**src/rtl/trap_ctrl_if.sv**
```systemverilog
// trap_ctrl_if: bundle of every non-clock/reset signal of trap_ctrl.
//   master : commit stage / CSR file side (drives the events and CSR values,
//            receives the write strobes, flush and redirect).
//   slave  : trap_ctrl itself.
// Event inputs: inst_valid_i, pc_i, inst_i, fault_addr_i, e_*_i, is_mret_i,
//   meip_i/mtip_i/msip_i.  CSR inputs: mstatus_i, mie_i, exc_ret_addr_i.
// Outputs: we_exc_o, is_int_o, m*_d_o write data, sel_exc_nret_o, flush_o,
//   busy_o, redirect_valid_o, redirect_pc_o.
interface trap_ctrl_if;
    logic        inst_valid_i;
    logic [31:0] pc_i;
    logic [31:0] inst_i;
    logic [31:0] fault_addr_i;
    logic        e_inst_misaligned_i;
    logic        e_illegal_inst_i;
    logic        e_ebreak_i;
    logic        e_ecall_i;
    logic        e_load_misaligned_i;
    logic        e_store_misaligned_i;
    logic        is_mret_i;
    logic        meip_i;
    logic        mtip_i;
    logic        msip_i;
    logic [31:0] mstatus_i;
    logic [31:0] mie_i;
    logic [31:0] exc_ret_addr_i;
    logic        we_exc_o;
    logic [31:0] mcause_d_o;
    logic [31:0] mepc_d_o;
    logic [31:0] mtval_d_o;
    logic [31:0] mstatus_d_o;
    logic [31:0] mip_d_o;
    logic        is_int_o;
    logic        sel_exc_nret_o;
    logic        flush_o;
    logic        busy_o;
    logic        redirect_valid_o;
    logic [31:0] redirect_pc_o;

    modport master (
        output inst_valid_i, pc_i, inst_i, fault_addr_i,
               e_inst_misaligned_i, e_illegal_inst_i, e_ebreak_i, e_ecall_i,
               e_load_misaligned_i, e_store_misaligned_i, is_mret_i,
               meip_i, mtip_i, msip_i, mstatus_i, mie_i, exc_ret_addr_i,
        input  we_exc_o, mcause_d_o, mepc_d_o, mtval_d_o, mstatus_d_o, mip_d_o,
               is_int_o, sel_exc_nret_o, flush_o, busy_o,
               redirect_valid_o, redirect_pc_o
    );

    modport slave (
        input  inst_valid_i, pc_i, inst_i, fault_addr_i,
               e_inst_misaligned_i, e_illegal_inst_i, e_ebreak_i, e_ecall_i,
               e_load_misaligned_i, e_store_misaligned_i, is_mret_i,
               meip_i, mtip_i, msip_i, mstatus_i, mie_i, exc_ret_addr_i,
        output we_exc_o, mcause_d_o, mepc_d_o, mtval_d_o, mstatus_d_o, mip_d_o,
               is_int_o, sel_exc_nret_o, flush_o, busy_o,
               redirect_valid_o, redirect_pc_o
    );
endinterface

```
**src/rtl/trap_ctrl.sv**
```systemverilog
// trap_ctrl: machine-mode trap sequencer.
// Collects synchronous exceptions and synchronised interrupt lines, picks the
// highest-priority event, drives the CSR write handshake (TRAP_WR / MRET_WR)
// with a one-cycle flush, then issues a one-cycle fetch redirect.
// Ports:
//   clk_i  : clock, rising edge
//   rst_ni : asynchronous active-low reset
//   bus    : trap_ctrl_if.slave, all event/CSR/strobe signals
// Parameters:
//   SYNC_STAGES : interrupt synchroniser depth (values below 2 are raised to 2)
//   VECTORED    : 1 = interrupt redirect adds 4*cause to the mtvec base
module trap_ctrl #(
    parameter int SYNC_STAGES = 2,
    parameter bit VECTORED    = 1'b0
) (
    input  logic       clk_i,
    input  logic       rst_ni,
    trap_ctrl_if.slave bus
);
    localparam int SYNC_D = (SYNC_STAGES < 2) ? 2 : SYNC_STAGES;

    localparam logic [1:0] ST_IDLE     = 2'd0;
    localparam logic [1:0] ST_TRAP_WR  = 2'd1;
    localparam logic [1:0] ST_MRET_WR  = 2'd2;
    localparam logic [1:0] ST_REDIRECT = 2'd3;

    // Synchroniser lanes: [2]=meip, [1]=mtip, [0]=msip
    logic [SYNC_D-1:0][2:0] sync_q, sync_d;
    logic [1:0]  state_q, state_d;
    logic        is_int_q, is_int_d;
    logic        ret_q, ret_d;
    logic [31:0] cause_q, cause_d, epc_q, epc_d, tval_q, tval_d;
    logic [31:0] sh_cause_q, sh_cause_d, sh_epc_q, sh_epc_d, sh_tval_q, sh_tval_d;

    logic [31:0] mip, int_en, int_cause, exc_cause, exc_tval;
    logic        int_pend, exc_any;

    always_comb begin
        sync_d[0] = {bus.meip_i, bus.mtip_i, bus.msip_i};
        for (int i = 1; i < SYNC_D; i++) sync_d[i] = sync_q[i-1];
    end

    assign mip = {20'b0, sync_q[SYNC_D-1][2], 3'b0, sync_q[SYNC_D-1][1], 3'b0,
                  sync_q[SYNC_D-1][0], 3'b0};
    assign int_en   = bus.mie_i & mip;
    assign int_pend = bus.mstatus_i[3] & (|int_en) & bus.inst_valid_i;

    // MEI > MSI > MTI
    always_comb begin
        if (int_en[11])     int_cause = 32'h8000_000B;
        else if (int_en[3]) int_cause = 32'h8000_0003;
        else                int_cause = 32'h8000_0007;
    end

    always_comb begin
        exc_any   = bus.inst_valid_i & (bus.e_inst_misaligned_i | bus.e_illegal_inst_i |
                    bus.e_ebreak_i | bus.e_ecall_i | bus.e_load_misaligned_i |
                    bus.e_store_misaligned_i);
        exc_cause = 32'd0;
        exc_tval  = 32'd0;
        if (bus.e_inst_misaligned_i) begin
            exc_cause = 32'd0;
            exc_tval  = bus.fault_addr_i;
        end else if (bus.e_illegal_inst_i) begin
            exc_cause = 32'd2;
            exc_tval  = bus.inst_i;
        end else if (bus.e_ebreak_i) begin
            exc_cause = 32'd3;
        end else if (bus.e_ecall_i) begin
            exc_cause = 32'd11;
        end else if (bus.e_load_misaligned_i) begin
            exc_cause = 32'd4;
            exc_tval  = bus.fault_addr_i;
        end else if (bus.e_store_misaligned_i) begin
            exc_cause = 32'd6;
            exc_tval  = bus.fault_addr_i;
        end
    end

    always_comb begin
        state_d    = state_q;
        is_int_d   = is_int_q;
        ret_d      = ret_q;
        cause_d    = cause_q;
        epc_d      = epc_q;
        tval_d     = tval_q;
        sh_cause_d = sh_cause_q;
        sh_epc_d   = sh_epc_q;
        sh_tval_d  = sh_tval_q;
        case (state_q)
            ST_IDLE: begin
                if (int_pend) begin
                    state_d  = ST_TRAP_WR;
                    is_int_d = 1'b1;
                    ret_d    = 1'b0;
                    cause_d  = int_cause;
                    epc_d    = bus.pc_i;
                    tval_d   = 32'd0;
                end else if (exc_any) begin
                    // An exception beats a simultaneous MRET; mepc is the MRET's PC.
                    state_d  = ST_TRAP_WR;
                    is_int_d = 1'b0;
                    ret_d    = 1'b0;
                    cause_d  = exc_cause;
                    epc_d    = bus.pc_i;
                    tval_d   = exc_tval;
                end else if (bus.inst_valid_i && bus.is_mret_i) begin
                    state_d  = ST_MRET_WR;
                    is_int_d = 1'b0;
                    ret_d    = 1'b1;
                end
            end
            ST_TRAP_WR: begin
                state_d    = ST_REDIRECT;
                // Shadow tracks what the CSR file now holds, replayed on MRET.
                sh_cause_d = cause_q;
                sh_epc_d   = epc_q;
                sh_tval_d  = tval_q;
            end
            ST_MRET_WR:  state_d = ST_REDIRECT;
            default:     state_d = ST_IDLE;
        endcase
    end

    logic        we_exc, is_int, flush, sel, redir;
    logic [31:0] mcause_o, mepc_o, mtval_o, mstatus_o, rpc;

    always_comb begin
        we_exc    = 1'b0;
        is_int    = 1'b0;
        flush     = 1'b0;
        redir     = 1'b0;
        mcause_o  = 32'd0;
        mepc_o    = 32'd0;
        mtval_o   = 32'd0;
        mstatus_o = 32'd0;
        rpc       = 32'd0;
        // sel stays at its write-phase value through REDIRECT
        sel       = (state_q != ST_IDLE) & ret_q;
        case (state_q)
            ST_TRAP_WR: begin
                we_exc         = 1'b1;
                is_int         = is_int_q;
                flush          = 1'b1;
                mcause_o       = cause_q;
                mepc_o         = epc_q;
                mtval_o        = tval_q;
                mstatus_o      = bus.mstatus_i;
                mstatus_o[7]   = bus.mstatus_i[3];
                mstatus_o[3]   = 1'b0;
                mstatus_o[12:11] = 2'b11;
            end
            ST_MRET_WR: begin
                we_exc         = 1'b1;
                flush          = 1'b1;
                mcause_o       = sh_cause_q;
                mepc_o         = sh_epc_q;
                mtval_o        = sh_tval_q;
                mstatus_o      = bus.mstatus_i;
                mstatus_o[3]   = bus.mstatus_i[7];
                mstatus_o[7]   = 1'b1;
                mstatus_o[12:11] = 2'b11;
            end
            ST_REDIRECT: begin
                redir = 1'b1;
                rpc   = {bus.exc_ret_addr_i[31:2], 2'b00};
                if (VECTORED && is_int_q) rpc = rpc + {25'd0, cause_q[4:0], 2'b00};
            end
            default: ;
        endcase
    end

    always_ff @(posedge clk_i or negedge rst_ni) begin
        if (!rst_ni) begin
            sync_q     <= '0;
            state_q    <= ST_IDLE;
            is_int_q   <= 1'b0;
            ret_q      <= 1'b0;
            sh_cause_q <= 32'd0;
            sh_epc_q   <= 32'd0;
            sh_tval_q  <= 32'd0;
        end else begin
            sync_q     <= sync_d;
            state_q    <= state_d;
            is_int_q   <= is_int_d;
            ret_q      <= ret_d;
            sh_cause_q <= sh_cause_d;
            sh_epc_q   <= sh_epc_d;
            sh_tval_q  <= sh_tval_d;
        end
    end

    // Event data is only visible through state-gated outputs, so no reset needed.
    always_ff @(posedge clk_i) begin
        cause_q <= cause_d;
        epc_q   <= epc_d;
        tval_q  <= tval_d;
    end

    assign bus.we_exc_o         = we_exc;
    assign bus.is_int_o         = is_int;
    assign bus.flush_o          = flush;
    assign bus.sel_exc_nret_o   = sel;
    assign bus.busy_o           = (state_q != ST_IDLE);
    assign bus.redirect_valid_o = redir;
    assign bus.redirect_pc_o    = rpc;
    assign bus.mcause_d_o       = mcause_o;
    assign bus.mepc_d_o         = mepc_o;
    assign bus.mtval_d_o        = mtval_o;
    assign bus.mstatus_d_o      = mstatus_o;
    assign bus.mip_d_o          = mip;
endmodule
```
**src/flat_wrapper.sv**
```systemverilog
// flat-port wrapper written by rule: the top's interface ports become plain ports
module trap_ctrl_flat 
#(
    parameter int SYNC_STAGES = 2,
    parameter bit VECTORED    = 1'b0
)
  (clk_i, rst_ni, bus_inst_valid_i, bus_pc_i, bus_inst_i, bus_fault_addr_i, bus_e_inst_misaligned_i, bus_e_illegal_inst_i, bus_e_ebreak_i, bus_e_ecall_i, bus_e_load_misaligned_i, bus_e_store_misaligned_i, bus_is_mret_i, bus_meip_i, bus_mtip_i, bus_msip_i, bus_mstatus_i, bus_mie_i, bus_exc_ret_addr_i, bus_we_exc_o, bus_mcause_d_o, bus_mepc_d_o, bus_mtval_d_o, bus_mstatus_d_o, bus_mip_d_o, bus_is_int_o, bus_sel_exc_nret_o, bus_flush_o, bus_busy_o, bus_redirect_valid_o, bus_redirect_pc_o);
  trap_ctrl_if bus_i ();
  input  logic clk_i;
  input  logic rst_ni;
  input wire logic [$bits(bus_i.inst_valid_i)-1:0] bus_inst_valid_i;
  input wire logic [$bits(bus_i.pc_i)-1:0] bus_pc_i;
  input wire logic [$bits(bus_i.inst_i)-1:0] bus_inst_i;
  input wire logic [$bits(bus_i.fault_addr_i)-1:0] bus_fault_addr_i;
  input wire logic [$bits(bus_i.e_inst_misaligned_i)-1:0] bus_e_inst_misaligned_i;
  input wire logic [$bits(bus_i.e_illegal_inst_i)-1:0] bus_e_illegal_inst_i;
  input wire logic [$bits(bus_i.e_ebreak_i)-1:0] bus_e_ebreak_i;
  input wire logic [$bits(bus_i.e_ecall_i)-1:0] bus_e_ecall_i;
  input wire logic [$bits(bus_i.e_load_misaligned_i)-1:0] bus_e_load_misaligned_i;
  input wire logic [$bits(bus_i.e_store_misaligned_i)-1:0] bus_e_store_misaligned_i;
  input wire logic [$bits(bus_i.is_mret_i)-1:0] bus_is_mret_i;
  input wire logic [$bits(bus_i.meip_i)-1:0] bus_meip_i;
  input wire logic [$bits(bus_i.mtip_i)-1:0] bus_mtip_i;
  input wire logic [$bits(bus_i.msip_i)-1:0] bus_msip_i;
  input wire logic [$bits(bus_i.mstatus_i)-1:0] bus_mstatus_i;
  input wire logic [$bits(bus_i.mie_i)-1:0] bus_mie_i;
  input wire logic [$bits(bus_i.exc_ret_addr_i)-1:0] bus_exc_ret_addr_i;
  output wire logic [$bits(bus_i.we_exc_o)-1:0] bus_we_exc_o;
  output wire logic [$bits(bus_i.mcause_d_o)-1:0] bus_mcause_d_o;
  output wire logic [$bits(bus_i.mepc_d_o)-1:0] bus_mepc_d_o;
  output wire logic [$bits(bus_i.mtval_d_o)-1:0] bus_mtval_d_o;
  output wire logic [$bits(bus_i.mstatus_d_o)-1:0] bus_mstatus_d_o;
  output wire logic [$bits(bus_i.mip_d_o)-1:0] bus_mip_d_o;
  output wire logic [$bits(bus_i.is_int_o)-1:0] bus_is_int_o;
  output wire logic [$bits(bus_i.sel_exc_nret_o)-1:0] bus_sel_exc_nret_o;
  output wire logic [$bits(bus_i.flush_o)-1:0] bus_flush_o;
  output wire logic [$bits(bus_i.busy_o)-1:0] bus_busy_o;
  output wire logic [$bits(bus_i.redirect_valid_o)-1:0] bus_redirect_valid_o;
  output wire logic [$bits(bus_i.redirect_pc_o)-1:0] bus_redirect_pc_o;
  assign bus_i.inst_valid_i = bus_inst_valid_i;
  assign bus_i.pc_i = bus_pc_i;
  assign bus_i.inst_i = bus_inst_i;
  assign bus_i.fault_addr_i = bus_fault_addr_i;
  assign bus_i.e_inst_misaligned_i = bus_e_inst_misaligned_i;
  assign bus_i.e_illegal_inst_i = bus_e_illegal_inst_i;
  assign bus_i.e_ebreak_i = bus_e_ebreak_i;
  assign bus_i.e_ecall_i = bus_e_ecall_i;
  assign bus_i.e_load_misaligned_i = bus_e_load_misaligned_i;
  assign bus_i.e_store_misaligned_i = bus_e_store_misaligned_i;
  assign bus_i.is_mret_i = bus_is_mret_i;
  assign bus_i.meip_i = bus_meip_i;
  assign bus_i.mtip_i = bus_mtip_i;
  assign bus_i.msip_i = bus_msip_i;
  assign bus_i.mstatus_i = bus_mstatus_i;
  assign bus_i.mie_i = bus_mie_i;
  assign bus_i.exc_ret_addr_i = bus_exc_ret_addr_i;
  assign bus_we_exc_o = bus_i.we_exc_o;
  assign bus_mcause_d_o = bus_i.mcause_d_o;
  assign bus_mepc_d_o = bus_i.mepc_d_o;
  assign bus_mtval_d_o = bus_i.mtval_d_o;
  assign bus_mstatus_d_o = bus_i.mstatus_d_o;
  assign bus_mip_d_o = bus_i.mip_d_o;
  assign bus_is_int_o = bus_i.is_int_o;
  assign bus_sel_exc_nret_o = bus_i.sel_exc_nret_o;
  assign bus_flush_o = bus_i.flush_o;
  assign bus_busy_o = bus_i.busy_o;
  assign bus_redirect_valid_o = bus_i.redirect_valid_o;
  assign bus_redirect_pc_o = bus_i.redirect_pc_o;
  trap_ctrl #(.SYNC_STAGES(SYNC_STAGES), .VECTORED(VECTORED)) u_core (.clk_i(clk_i), .rst_ni(rst_ni), .bus(bus_i));
endmodule
```
**config.mk**
```make
export PLATFORM = ihp-sg13g2
export DESIGN_NAME = trap_ctrl_flat
export DESIGN_NICKNAME = d
export VERILOG_FILES = /design/src/rtl/trap_ctrl_if.sv /design/src/rtl/trap_ctrl.sv /design/src/flat_wrapper.sv
export SDC_FILE = /design/constraint.sdc
export NUM_CORES = 1
export LEC_CHECK = 0
export ABC_AREA = 0
export BUFFER_PORTS_ARGS = -buffer_cell sg13g2_buf_2
export CORE_UTILIZATION = 30
export CTS_BUF_LIST = sg13g2_buf_16
export CTS_CLUSTER_DIAMETER = 100
export CTS_CLUSTER_SIZE = 5
export DETAILED_ROUTE_END_ITERATION = 8
export HOLD_SLACK_MARGIN = 0.12
export PLACE_DENSITY = 0.54
export SYNTH_ARGS = -nofsm -noshare
export SYNTH_HDL_FRONTEND = slang
export SYNTH_SLANG_ARGS = --single-unit
```
**constraint.sdc**
```tcl
create_clock -name clk_i -period 2.6 [get_ports clk_i]
set_input_delay 0.39 -clock clk_i [delete_from_list [all_inputs] [get_ports clk_i]]
set_output_delay 0.39 -clock clk_i [all_outputs]
set_load 0.03 [all_outputs]
```
# Word-level counts from Yosys, hierarchy flattened

Index checks and enable logic that the tools add are counted.

Bits of input ports: 205
Register bits: 202
Output and inout port bits: 198

Reduce and logical (&&, ||, !) cells: 9
Bitwise operators: 10
Equal/unequal tests: 4
Mux-type cells: 37

Operator list:

| kind                                                             | count |
|---|---|
| 32-bit two-way mux                                               | 18 |
| 32-bit one-hot mux with 2 select lines                           | 4 |
| 32-bit by 12-bit AND with 32-bit output                          | 1 |
| 32-bit OR reduction                                              | 1 |
| 1-bit two-way mux                                                | 9 |
| 2-bit two-way mux                                                | 3 |
| 3-bit two-way mux                                                | 2 |
| 1-bit bitwise OR                                                 | 5 |
| 1-bit AND                                                        | 4 |
| 2-bit == test (second input constant)                            | 2 |
| 4-bit by 1-bit != test with 1-bit output (second input constant) | 1 |
| 2-bit one-hot mux with 2 select lines                            | 1 |
| 2-bit AND reduction                                              | 2 |
| 2-bit nonzero test                                               | 2 |
| 3-bit nonzero test                                               | 1 |
| 2-bit by 1-bit == test with 1-bit output (second input constant) | 1 |
| 2-bit logical NOT                                                | 1 |
| 2-bit OR reduction                                               | 1 |
| 1-bit logical AND                                                | 1 |

# Longest topological paths before layout

Gate-level depths: netlist of the first run.

Word-level depth: 9
Depth in mapped cells: 8
Mapped depth without buffers: 4

# Worst setup path before layout of the first run

No wires, ideal clock.

Path type: flip-flop to output port
Start: register u_core.state_q[1]
End: output bus_mstatus_d_o[16]
Stages on the path, launching flop included: 7
Data required time: 2.210 ns
Slack: 1.205 ns
Arrival: 1.005 ns
Cell sequence: dfrbpq_1 > nor2b_1 > buf_1 > or2_1 > buf_1 > buf_1 > and2_1

Word-level cells in the longest chain between the ends: 2

Ends and longest elaborated chain:

| item                                                                      | line               | text |
|---|---|---|
| from (decl)                                                               | trap_ctrl.sv:29    | `logic [1:0] state_q, state_d;` |
| from (signal assigned)                                                    | trap_ctrl.sv:184   | `state_q <= state_d;` |
| 2-bit == test or 2-bit by 1-bit == test with 1-bit output (tied branches) | trap_ctrl.sv:140   | `case (state_q)` |
| 32-bit one-hot mux with 2 select lines (*)                                | trap_ctrl.sv:140   |  |
| to (decl)                                                                 | flat_wrapper.sv:32 | `output wire logic [$bits(bus_i.mstatus_d_o)-1:0] bus_mstatus_d_o;` |

Every way passes the cells marked *; elsewhere a longest branch is shown, timed or not.

# Worst setup path after layout of the first run

Start: register u_core.state_q[0]
End: output bus_mtval_d_o[27]

Word-level cells in the longest chain between the ends: 2

Ends and longest elaborated chain:

| item                                                                      | line               | text |
|---|---|---|
| 2-bit == test or 2-bit by 1-bit == test with 1-bit output (tied branches) | trap_ctrl.sv:140   |  |
| 32-bit one-hot mux with 2 select lines (*)                                | trap_ctrl.sv:140   |  |
| to (decl)                                                                 | flat_wrapper.sv:31 | `output wire logic [$bits(bus_i.mtval_d_o)-1:0] bus_mtval_d_o;` |

Marked as above.

==> results of run 1 <==
-- critical path: cells and delay by family (launching register included) --
kind / cells / cell delay, ns
AOI/OAI and AO/OA: 1 / 0.13
and+or+nand+nor: 1 / 0.32
DFF: 1 / 0.20
buffers and inverters: 5 / 0.88
-- where the power goes --
group / switching, mW / total (mW) / internal [mW]
clock network: 0.967 / 3.71 / 2.74
registers: 0.368 / 4.81 / 4.44
logic: 2.33 / 4.06 / 1.73
-- logic make-up after synthesis --
group	share of synthesized area [%]
buf+inv	11.8
flops	51.5
mux	13.3
compound gates	15.6
other cells	0.103
simple gates	7.72
-- synthesized netlist by cell type --
library cell / number
dfrbpq_1: 148
buf_1: 108
or2_1: 3
buf_8: 1
nand3b_1: 1
nor2b_1: 3
a21o_1: 69
tielo: 1
nor3_1: 1
a22oi_1: 73
nand2_1: 3
and2_1: 95
o21ai_1: 4
buf_2: 11
nand2b_1: 3
tiehi: 1
or3_1: 1
buf_16: 3
and4_1: 1
nor2_1: 4
nor4_2: 1
buf_4: 3
nand4_1: 2
inv_1: 105
a21oi_1: 2
mux2_1: 103
a221oi_1: 33
-- metrics by stage --
step / hold slack, ns / instance area (µm²)
after CTS: 0.186 / 19700
after floorplan: 0.184 / 15000
after detailed placement: 0.184 / 17400
after global routing: 0.195 / 19700
final: 0.190 / 19700
after global placement: 0.185 / 17400
-- placed cells by master, fill, tap and decap left out, types with 33 or more instances in the layout --
cell and instances:
a21o_1 69, a221oi_1 33, a22oi_1 73, and2_1 95, buf_1 90, buf_16 49, buf_2 316, dfrbpq_1 148
inv_1 117, mux2_1 103, tiehi 69, tielo 58
-- worst min path at each step --
stage / from / endpoint / slack [ns] / cells past startpoint
2_1_floorplan: u_core.sync_d[5] / u_core.bus.mip_d_o[11] / 0.18 / 0
5_1_grt: u_core.sync_d[3] / u_core.bus.mip_d_o[3] / 0.20 / 0
3_3_place_gp: u_core.sync_d[3] / u_core.bus.mip_d_o[3] / 0.18 / 0
6_report: u_core.sync_d[3] / u_core.bus.mip_d_o[3] / 0.19 / 0
3_5_place_dp: u_core.sync_d[3] / u_core.bus.mip_d_o[3] / 0.18 / 0
4_1_cts: bus_meip_i / u_core.sync_d[5] / 0.19 / 1
-- per-layer routing --
metal   global-route usage [%]  vias up
Metal2                    17.0     2789
Metal3                    11.7       59
Metal4                       0        0
Metal5                       0        -
Metal1                       -     3524
-- state kept, by name, summed over array words and instances (netlist names) --
signal              count
u_core.epc_q           32
u_core.sh_epc_q        32
u_core.sh_tval_q       32
u_core.tval_q          32
u_core.cause_q          5
u_core.sh_cause_q       5
u_core.bus.mip_d_o      3
u_core.sync_d           3
u_core.state_q          2
u_core.is_int_q         1
u_core.ret_q            1
-- final cells by class --
type | count | area share (%)
flip-flops and latches | 148 | 36.7
inverters | 105 | 2.90
tie cells | 127 | 4.67
clock buffers | 49 | 11.3
multi-input cells | 402 | 26.1
repair buffers | 407 | 18.0
clock inverters | 12 | 0.331
==> impl_metrics.json, run 1 <==
{
  "status": "finished with violations",
  "violations": "max-fanout violations",
  "initial_core_util_pct": 30.8,
  "drc_errors": 0,
  "multi_input_comb_area_um2": 5160,
  "grt_max_degree": 17,
  "io_pins": 403,
  "worst_pin_slew_ns": 0.569,
  "maxUsedRoutingLayer": "Metal4",
  "dr_wl_metal3_mm": 16.4,
  "arrival_ns": 1.81,
  "synth_area_leader_cell": "dfrbpq_1",
  "fin_skew_ns": 0.0189,
  "vias": 6372,
  "startpoint_type": "register",
  "core_area_um2": 45700,
  "report.final.slew_viol_count": 0,
  "synth-seq-cells": 148,
  "synth_cell_types": 27,
  "final-hold-violation-count": 0,
  "cp-startpoint": "u_core.state_q[0]",
  "crit_required_ns": 2.21,
  "drt_iter0_markers": 304,
  "clock-sinks": 148,
  "port-buffer-count": 311,
  "routedLengthmetal2_mm": 19.2,
  "crit_path_frequent_cell": "buf_1",
  "synth.avg_cell_area_um2": 18.0,
  "netlist.area_leader.share_pct": 51.5,
  "n_antenna_cell": 0,
  "place.gp.congestion": 0.536,
  "fin_crit_sh_pct": 84.6,
  "yosys_warnings": 1,
  "htree_levels": 5,
  "r2r_end": "u_core.epc_q[9]",
  "drive_gt1_share_pct": 29.4,
  "cts_hold_buf": 0,
  "die_w_um": 252,
  "period_needed_ns": 2.20,
  "cts_buffer_depth": 3,
  "firstDrtPassIters": 4,
  "worst-setup-path-type": "reg2out",
  "antenna_found_initial": 0,
  "reg2reg_slack_ns": 0.91,
  "wl_per_cell_um": 28.8,
  "maxCapViolations": 0,
  "layout.nets": 1445,
  "r2r_start": "u_core.bus.mip_d_o[3]",
  "hold_class": "reg2reg",
  "rsz0062_at_grt": "no",
  "n_fill_cell": 2799,
  "setup_viol": 0,
  "fin_setup_tns_ns": 0,
  "place_ws_ns": 0.577,
  "netlist_area_um2": 14100,
  "cts_root_buf": "buf_16",
  "relSlewSlack_pct": 77.3,
  "cts_buffers": 49,
  "grt_usage_pct": 7.04,
  "irDropWorstVdd_mv": 9.30,
  "cp_slowest_stage_delay_ns": 0.32,
  "fp.dieH_um": 252,
  "viasPerCell": 5.10,
  "wl_metal4_um": 344,
  "leakage_nw": 1760,
  "grt_pass1_wl_mm": 51.0,
  "power_mw": 12.6,
  "drv_fanout": 1,
  "fin_cells": 1250,
  "grt_pass1_vias": 6987,
  "clkTransAtPathRegs_ns": 0.02,
  "taps": 0,
  "placedCellCount": 1189,
  "cp-end-kind": "primary output",
  "critPathSlowestCell": "nor2b_1",
  "final_util_pct": 43.2,
  "place_hpwl_mm": 29.6,
  "reg2reg_depth": 6,
  "postCtsSetupBuffers": 0,
  "routed_wirelength_mm": 36.0,
  "cp-endpoint": "bus_mtval_d_o[27]",
  "detail-route-antenna-nets": 0,
  "finalWorstSetupSlack_ns": 0.400,
  "cts_resized": 0,
  "synthToLayoutAreaGrowth_pct": 40.1,
  "die_area_um2": 63300,
  "path_cells": "nor2b_1 > buf_1 > buf_1 > buf_1 > a22oi_1 > inv_1 > buf_2",
  "tritoncts": "built",
  "overflow": 0,
  "max_freq_ghz": 0.454,
  "p_per_area_nw_per_um2": 637,
  "insertion_delay_ns": 0.29,
  "num_rows": 56,
  "synth_cells": 783,
  "ff_latch_area_um2": 7250,
  "worst-path-max-fanout": 8,
  "seq_area_frac_synth_pct": 51.5,
  "synth_area_leaders": "dfrbpq_1, mux2_1, a21o_1, and2_1, a22oi_1"
}
Power figures use the tool's default switching activity.
==> run 2, diff against run 1 <==
ABC_AREA = 1   (was 0)
PLACE_DENSITY = 0.56   (was 0.54)
clock period = 2 ns   (was 2.6 ns; I/O delays follow)
==> impl_metrics.json, run 2 <==
{
  "drc_errors": 0,
  "max_freq_ghz": 0.568,
  "netlist_area_um2": 13900,
  "antenna_found_initial": 0,
  "startpoint_type": "register",
  "tritoncts": "built",
  "hold_class": "in2reg",
  "period_needed_ns": 1.76,
  "routed_wirelength_mm": 34.4,
  "cp-end-kind": "primary output",
  "fp.dieH_um": 250,
  "cts_buffer_depth": 3,
  "path_cells": "inv_1 > nor2_1 > inv_2 > buf_4 > buf_1 > o21ai_1 > buf_2",
  "fin_skew_ns": 0.00597,
  "synth_cell_types": 26,
  "final_cell_mix": "buf_2, o21ai_1, nand2_1",
  "place_hpwl_mm": 28.1,
  "place.gp.congestion": 0.548,
  "layout.nets": 1638,
  "grt_pass1_wl_mm": 50.5,
  "core_area_um2": 45500,
  "detail-route-antenna-nets": 0,
  "initial_core_util_pct": 30.6,
  "combPwrFrac_pct": 29.6,
  "crit_required_ns": 1.70,
  "synth_area_leaders": "dfrbpq_1, o21ai_1, nand2_1, inv_1, nand2_2",
  "clkPwrFrac_pct": 31.4,
  "htree_levels": 5,
  "cp-startpoint": "u_core.state_q[1]",
  "maxCapViolations": 0,
  "synthToLayoutAreaGrowth_pct": 41.5,
  "arrival_ns": 1.46,
  "synth.most_common_cell": "o21ai_1",
  "critPathSlowestCell": "dfrbpq_1",
  "clock-sinks": 148,
  "cp_slowest_stage_delay_ns": 0.20,
  "cts_root_buf": "buf_16",
  "seq_area_frac_synth_pct": 52.1,
  "violations": "max-fanout violations",
  "report.final.slew_viol_count": 0,
  "p_per_area_nw_per_um2": 777,
  "final_util_pct": 43.3,
  "multi_input_comb_area_um2": 4770,
  "synth_cells": 959,
  "firstDrtPassIters": 4,
  "rsz0062_at_grt": "no",
  "overflow": 0,
  "p_seq_share_pct": 38.9,
  "vias": 6917,
  "relSlewSlack_pct": 79.8,
  "ff_latch_area_um2": 7250,
  "p_sw_mw": 4.57,
  "taps": 0,
  "die_area_um2": 62700,
  "leakage_nw": 1740,
  "drv_fanout": 1,
  "critical-path-top-delay-family": "buffers and inverters",
  "grt_usage_pct": 7.05,
  "insertion_delay_ns": 0.29,
  "synth.avg_cell_area_um2": 14.5,
  "yosys_warnings": 1,
  "port-buffer-count": 311,
  "grt_max_degree": 17,
  "r2r_start": "u_core.bus.mip_d_o[11]",
  "synth-seq-cells": 148,
  "drive_gt1_share_pct": 31.4,
  "grt_pass1_vias": 7533,
  "status": "finished with violations",
  "cp.depth": 7,
  "reg2reg_slack_ns": 0.60,
  "sw_frac_of_total_pct": 29.8,
  "worst-setup-path-type": "reg2out",
  "worst_pin_slew_ns": 0.507,
  "holdPathStages": 3,
  "final-hold-violation-count": 0,
  "netlist.area_leader.share_pct": 52.1,
  "synth_ff_type": "dfrbpq_1",
  "n_fill_cell": 2882,
  "crit_buf_inv": 5,
  "clkTransAtPathRegs_ns": 0.02,
  "io_pins": 403,
  "die_w_um": 250,
  "p_int_mw": 10.7,
  "synth_commonest_cells": "o21ai_1, nand2_1, dfrbpq_1",
  "wl_per_cell_um": 23.8,
  "irDropWorstVdd_mv": 27.8,
  "fin_crit_sh_pct": 88.0,
  "fin_setup_tns_ns": 0,
  "min_from": "bus_pc_i[20]",
  "worst-path-max-fanout": 8,
  "synth_area_leader_cell": "dfrbpq_1",
  "reg2reg_depth": 8,
  "setup_viol": 0,
  "final_common_cell": "buf_2",
  "cts_buffers": 49,
  "drt_iter0_markers": 248,
  "n_antenna_cell": 0,
  "num_rows": 56,
  "viasPerCell": 4.79
}
==> run 2: cell types whose count changed after synthesis, sizes merged, moves of 68 or more <==
cell	delta
a21o	-68
a22oi	-72
and2	-94
mux2	-103
nand2	+255
o21ai	+203
==> run 2: power by group through the flow <==
| stage | clock [mW] | combinational (mW) | sequential [mW] |
|---|---|---|---|
| 2_1_floorplan | 0 | 3.05 | 5.92 |
| 3_3_place_gp | 0 | 4.54 | 5.98 |
| 3_5_place_dp | 0 | 4.58 | 6.00 |
| 4_1_cts | 4.87 | 4.61 | 5.97 |
| 5_1_grt | 5.03 | 5.01 | 6.04 |
| 6_report | 4.81 | 4.54 | 5.96 |
==> run 2: kinds of logic after synthesis <==
logic type             count (synthesis)  share of synthesized area [%]
AOI/OAI and AO/OA                    211                           13.8
DFF                                  148                           52.1
and+or+nand+nor                      339                           20.5
other                                  2                          0.104
buffers and inverters                259                           13.6
==> run 2: metrics by stage <==
step	hold slack [ns]	power, mW	cell area (µm²)	instances	setup WS (ns)
6_report	0.186	15.3	19700	1443	0.241
5_1_grt	0.135	16.1	19700	1443	0.0268
3_3_place_gp	0.184	10.5	17400	1379	0.374
4_1_cts	0.161	15.5	19700	1443	0.0866
2_1_floorplan	0.184	8.97	14800	1084	0.794
3_5_place_dp	0.186	10.6	17400	1379	0.376
==> run 2: worst register-to-register path: stages, from the launching register on <==
cell	delay, ns
dfrbpq_1	0.19
nand2_2	0.08
nand3_1	0.06
nand2_2	0.11
nand2_1	0.07
nand2_1	0.28
buf_2	0.21
buf_1	0.15
o21ai_1	0.11
==> run 2: repair_timing <==
item | CTS | global route
hold endpoints to repair | 3 | 0
resized for setup | 0 | 1
hold buffers | 3 | 0
setup buffers | 0 | 0
endpoints found under the setup margin | 0 | 13
==> run 2: layer usage <==
| layer | track usage [%] | up-vias | share of wire (%) | wire length (µm) |
|---|---|---|---|---|
| Metal1 | - | 3840 | - | - |
| Metal2 | 17.2 | 3020 | 56 | 19300 |
| Metal3 | 11.5 | 57 | 43 | 14900 |
| Metal4 | 0 | 0 | 0.66 | 227 |
| Metal5 | 0 | - | 0 | 0 |
==> run 2: final timing paths <==
check | end
worst min-delay path | u_core.epc_q[20]
worst min register to register | u_core.bus.mip_d_o[3]
worst max register to register | u_core.epc_q[7]
min in group asynchronous | u_core.sh_tval_q[29]
worst max-delay path | bus_mtval_d_o[8]
max in group asynchronous | u_core.sh_cause_q[0]
==> run 2: area by class of cell <==
| cell class | count | area share [%] |
|---|---|---|
| repair buffers | 409 | 18.5 |
| inverters | 148 | 4.15 |
| clock buffers | 49 | 11.3 |
| flip-flops and latches | 148 | 36.8 |
| multi-input cells | 550 | 24.2 |
| tie cells | 127 | 4.68 |
| clock inverters | 12 | 0.331 |
==> run 3, diff against run 2 <==
--- a/config.mk
+++ b/config.mk
@@ -13,4 +13,5 @@
 export CTS_CLUSTER_SIZE = 5
 export DETAILED_ROUTE_END_ITERATION = 8
+export GPL_ROUTABILITY_DRIVEN = 1
 export HOLD_SLACK_MARGIN = 0.12
 export PLACE_DENSITY = 0.56
==> constraint.sdc (replaced) <==
create_clock -name clk_i -period 2 [get_ports clk_i]
set_input_delay 0.3 -clock clk_i [delete_from_list [all_inputs] [get_ports clk_i]]
set_output_delay 0.3 -clock clk_i [all_outputs]
set_load 0.05 [all_outputs]
==> impl_metrics.json, run 3 (same netlist as run 2, synthesis figures left out) <==
{
  "worst-setup-path-type": "reg2out",
  "place.gp.congestion": 0.550,
  "final-hold-violation-count": 0,
  "antenna_found_initial": 0,
  "detail-route-antenna-nets": 0,
  "drive_gt1_share_pct": 31.0,
  "die_w_um": 250,
  "stdcell_area_um2": 19700,
  "maxCapViolations": 0,
  "report.final.slew_viol_count": 0,
  "hold_class": "in2reg",
  "initial_core_util_pct": 30.6,
  "firstDrtPassIters": 4,
  "routed_wirelength_mm": 33.8,
  "clkTransAtPathRegs_ns": 0.02,
  "die_area_um2": 62700,
  "crit_required_ns": 1.70,
  "leakage_nw": 1730,
  "drc_errors": 0,
  "cts_buffers": 49,
  "drv_fanout": 1,
  "insertion_delay_ns": 0.29,
  "relSlewSlack_pct": 80.9,
  "grt_pass1_vias": 7412,
  "num_rows": 56,
  "clock-sinks": 148,
  "postCtsSetupBuffers": 0,
  "taps": 0,
  "final_cell_mix": "buf_2, o21ai_1, nand2_1",
  "core_area_um2": 45500,
  "worst_pin_slew_ns": 0.479,
  "rsz0062_at_grt": "yes",
  "final_util_pct": 43.3,
  "port-buffer-count": 311,
  "placedCellCount": 1382,
  "place_area_um2": 17400,
  "violations": "max-fanout violations",
  "place_hpwl_mm": 27.8,
  "io_pins": 403,
  "grt_pass1_wl_mm": 49.9,
  "cp-end-kind": "primary output",
  "fp.dieH_um": 250,
  "cts_root_buf": "buf_16",
  "power_mw": 16.1,
  "htree_levels": 5,
  "startpoint_type": "register",
  "final_common_cell": "buf_2",
  "grt_usage_pct": 6.97,
  "period_needed_ns": 1.78,
  "worst-path-max-fanout": 8,
  "layout.nets": 1641,
  "overflow": 0,
  "fin_crit_sh_pct": 89.2,
  "max_freq_ghz": 0.561,
  "grt_max_degree": 17,
  "tritoncts": "built",
  "wl_per_cell_um": 23.4,
  "cts_buffer_depth": 3,
  "synthToLayoutAreaGrowth_pct": 41.5,
  "fin_cells": 1446,
  "p_per_area_nw_per_um2": 817,
  "setup_viol": 0,
  "fin_skew_ns": 0.00650,
  "vias": 6932,
  "arrival_ns": 1.48,
  "hold_ws_ns": 0.188,
  "drt_iter0_markers": 220,
  "status": "finished with violations",
  "viasPerCell": 4.79,
  "n_antenna_cell": 0,
  "irDropWorstVdd_mv": 14.3
}
run 3: cell count changes in the layout (fill, tap and decap cells not counted):
| cell | previous run | this run |
|---|---|---|
| buf_4 | 3 | 5 |
| buf_8 | 3 | 2 |
| buf_1 | 76 | 84 |
| buf_2 | 324 | 318 |
run 3: worst paths after layout:
kind	to	from	slack (ns)	cells after the start
setup / recovery	bus_mepc_d_o[31]	u_core.state_q[1]	0.22	7
hold / removal	u_core.epc_q[20]	bus_pc_i[20]	0.19	3
setup reg to reg	u_core.epc_q[11]	u_core.bus.mip_d_o[11]	0.68	8
hold reg to reg	u_core.bus.mip_d_o[7]	u_core.sync_d[4]	0.19	0
max in group asynchronous	u_core.sh_epc_q[14]	rst_ni	1.21	3
min in group asynchronous	u_core.sh_tval_q[26]	rst_ni	0.25	1
run 3: what timing repair did:
action                                 in CTS  in global routing
gates resized for setup                     0                  2
hold buffers                                3                  0
endpoints found under the hold margin       3                  0
setup endpoints to repair                   0                 30
run 3: report_power, final:
part,switching (mW),internal [mW]
Sequential,0.280,5.69
Combinational,3.81,1.49
Clock,1.27,3.56
run 3: cell type report:
| type | instances | area (µm²) |
|---|---|---|
| tie cells | 127 | 922 |
| clock inverters | 12 | 65.3 |
| clock buffers | 49 | 2220 |
| fillers | 2901 | 25800 |
| repair buffers | 412 | 3660 |
| multi-input cells | 550 | 4770 |
| inverters | 148 | 818 |
| flip-flops and latches | 148 | 7250 |
run 3: metal layers:
metal / wire length, µm / share of wire, % / GRT usage, %
Metal2: 18500 / 55 / 16.8
Metal3: 15000 / 44 / 11.5
Metal4: 323 / 0.95 / 0
Metal5: 0 / 0 / 0
run 3: per-stage QoR:
stage / worst slack [ns] / TNS, ns
floorplan: 0.666 / 0
global placement: 0.376 / 0
global route: -0.0246 / -0.0667
detailed placement: 0.353 / 0
CTS: 0.0250 / 0
finish: 0.216 / 0
run 3: worst max-delay path: stages, from the launching register on:
cell      delay [ns]
dfrbpq_1        0.21
inv_1           0.04
nor2_1          0.15
inv_2           0.17
buf_4           0.14
buf_1           0.17
o21ai_1         0.12
buf_2           0.18
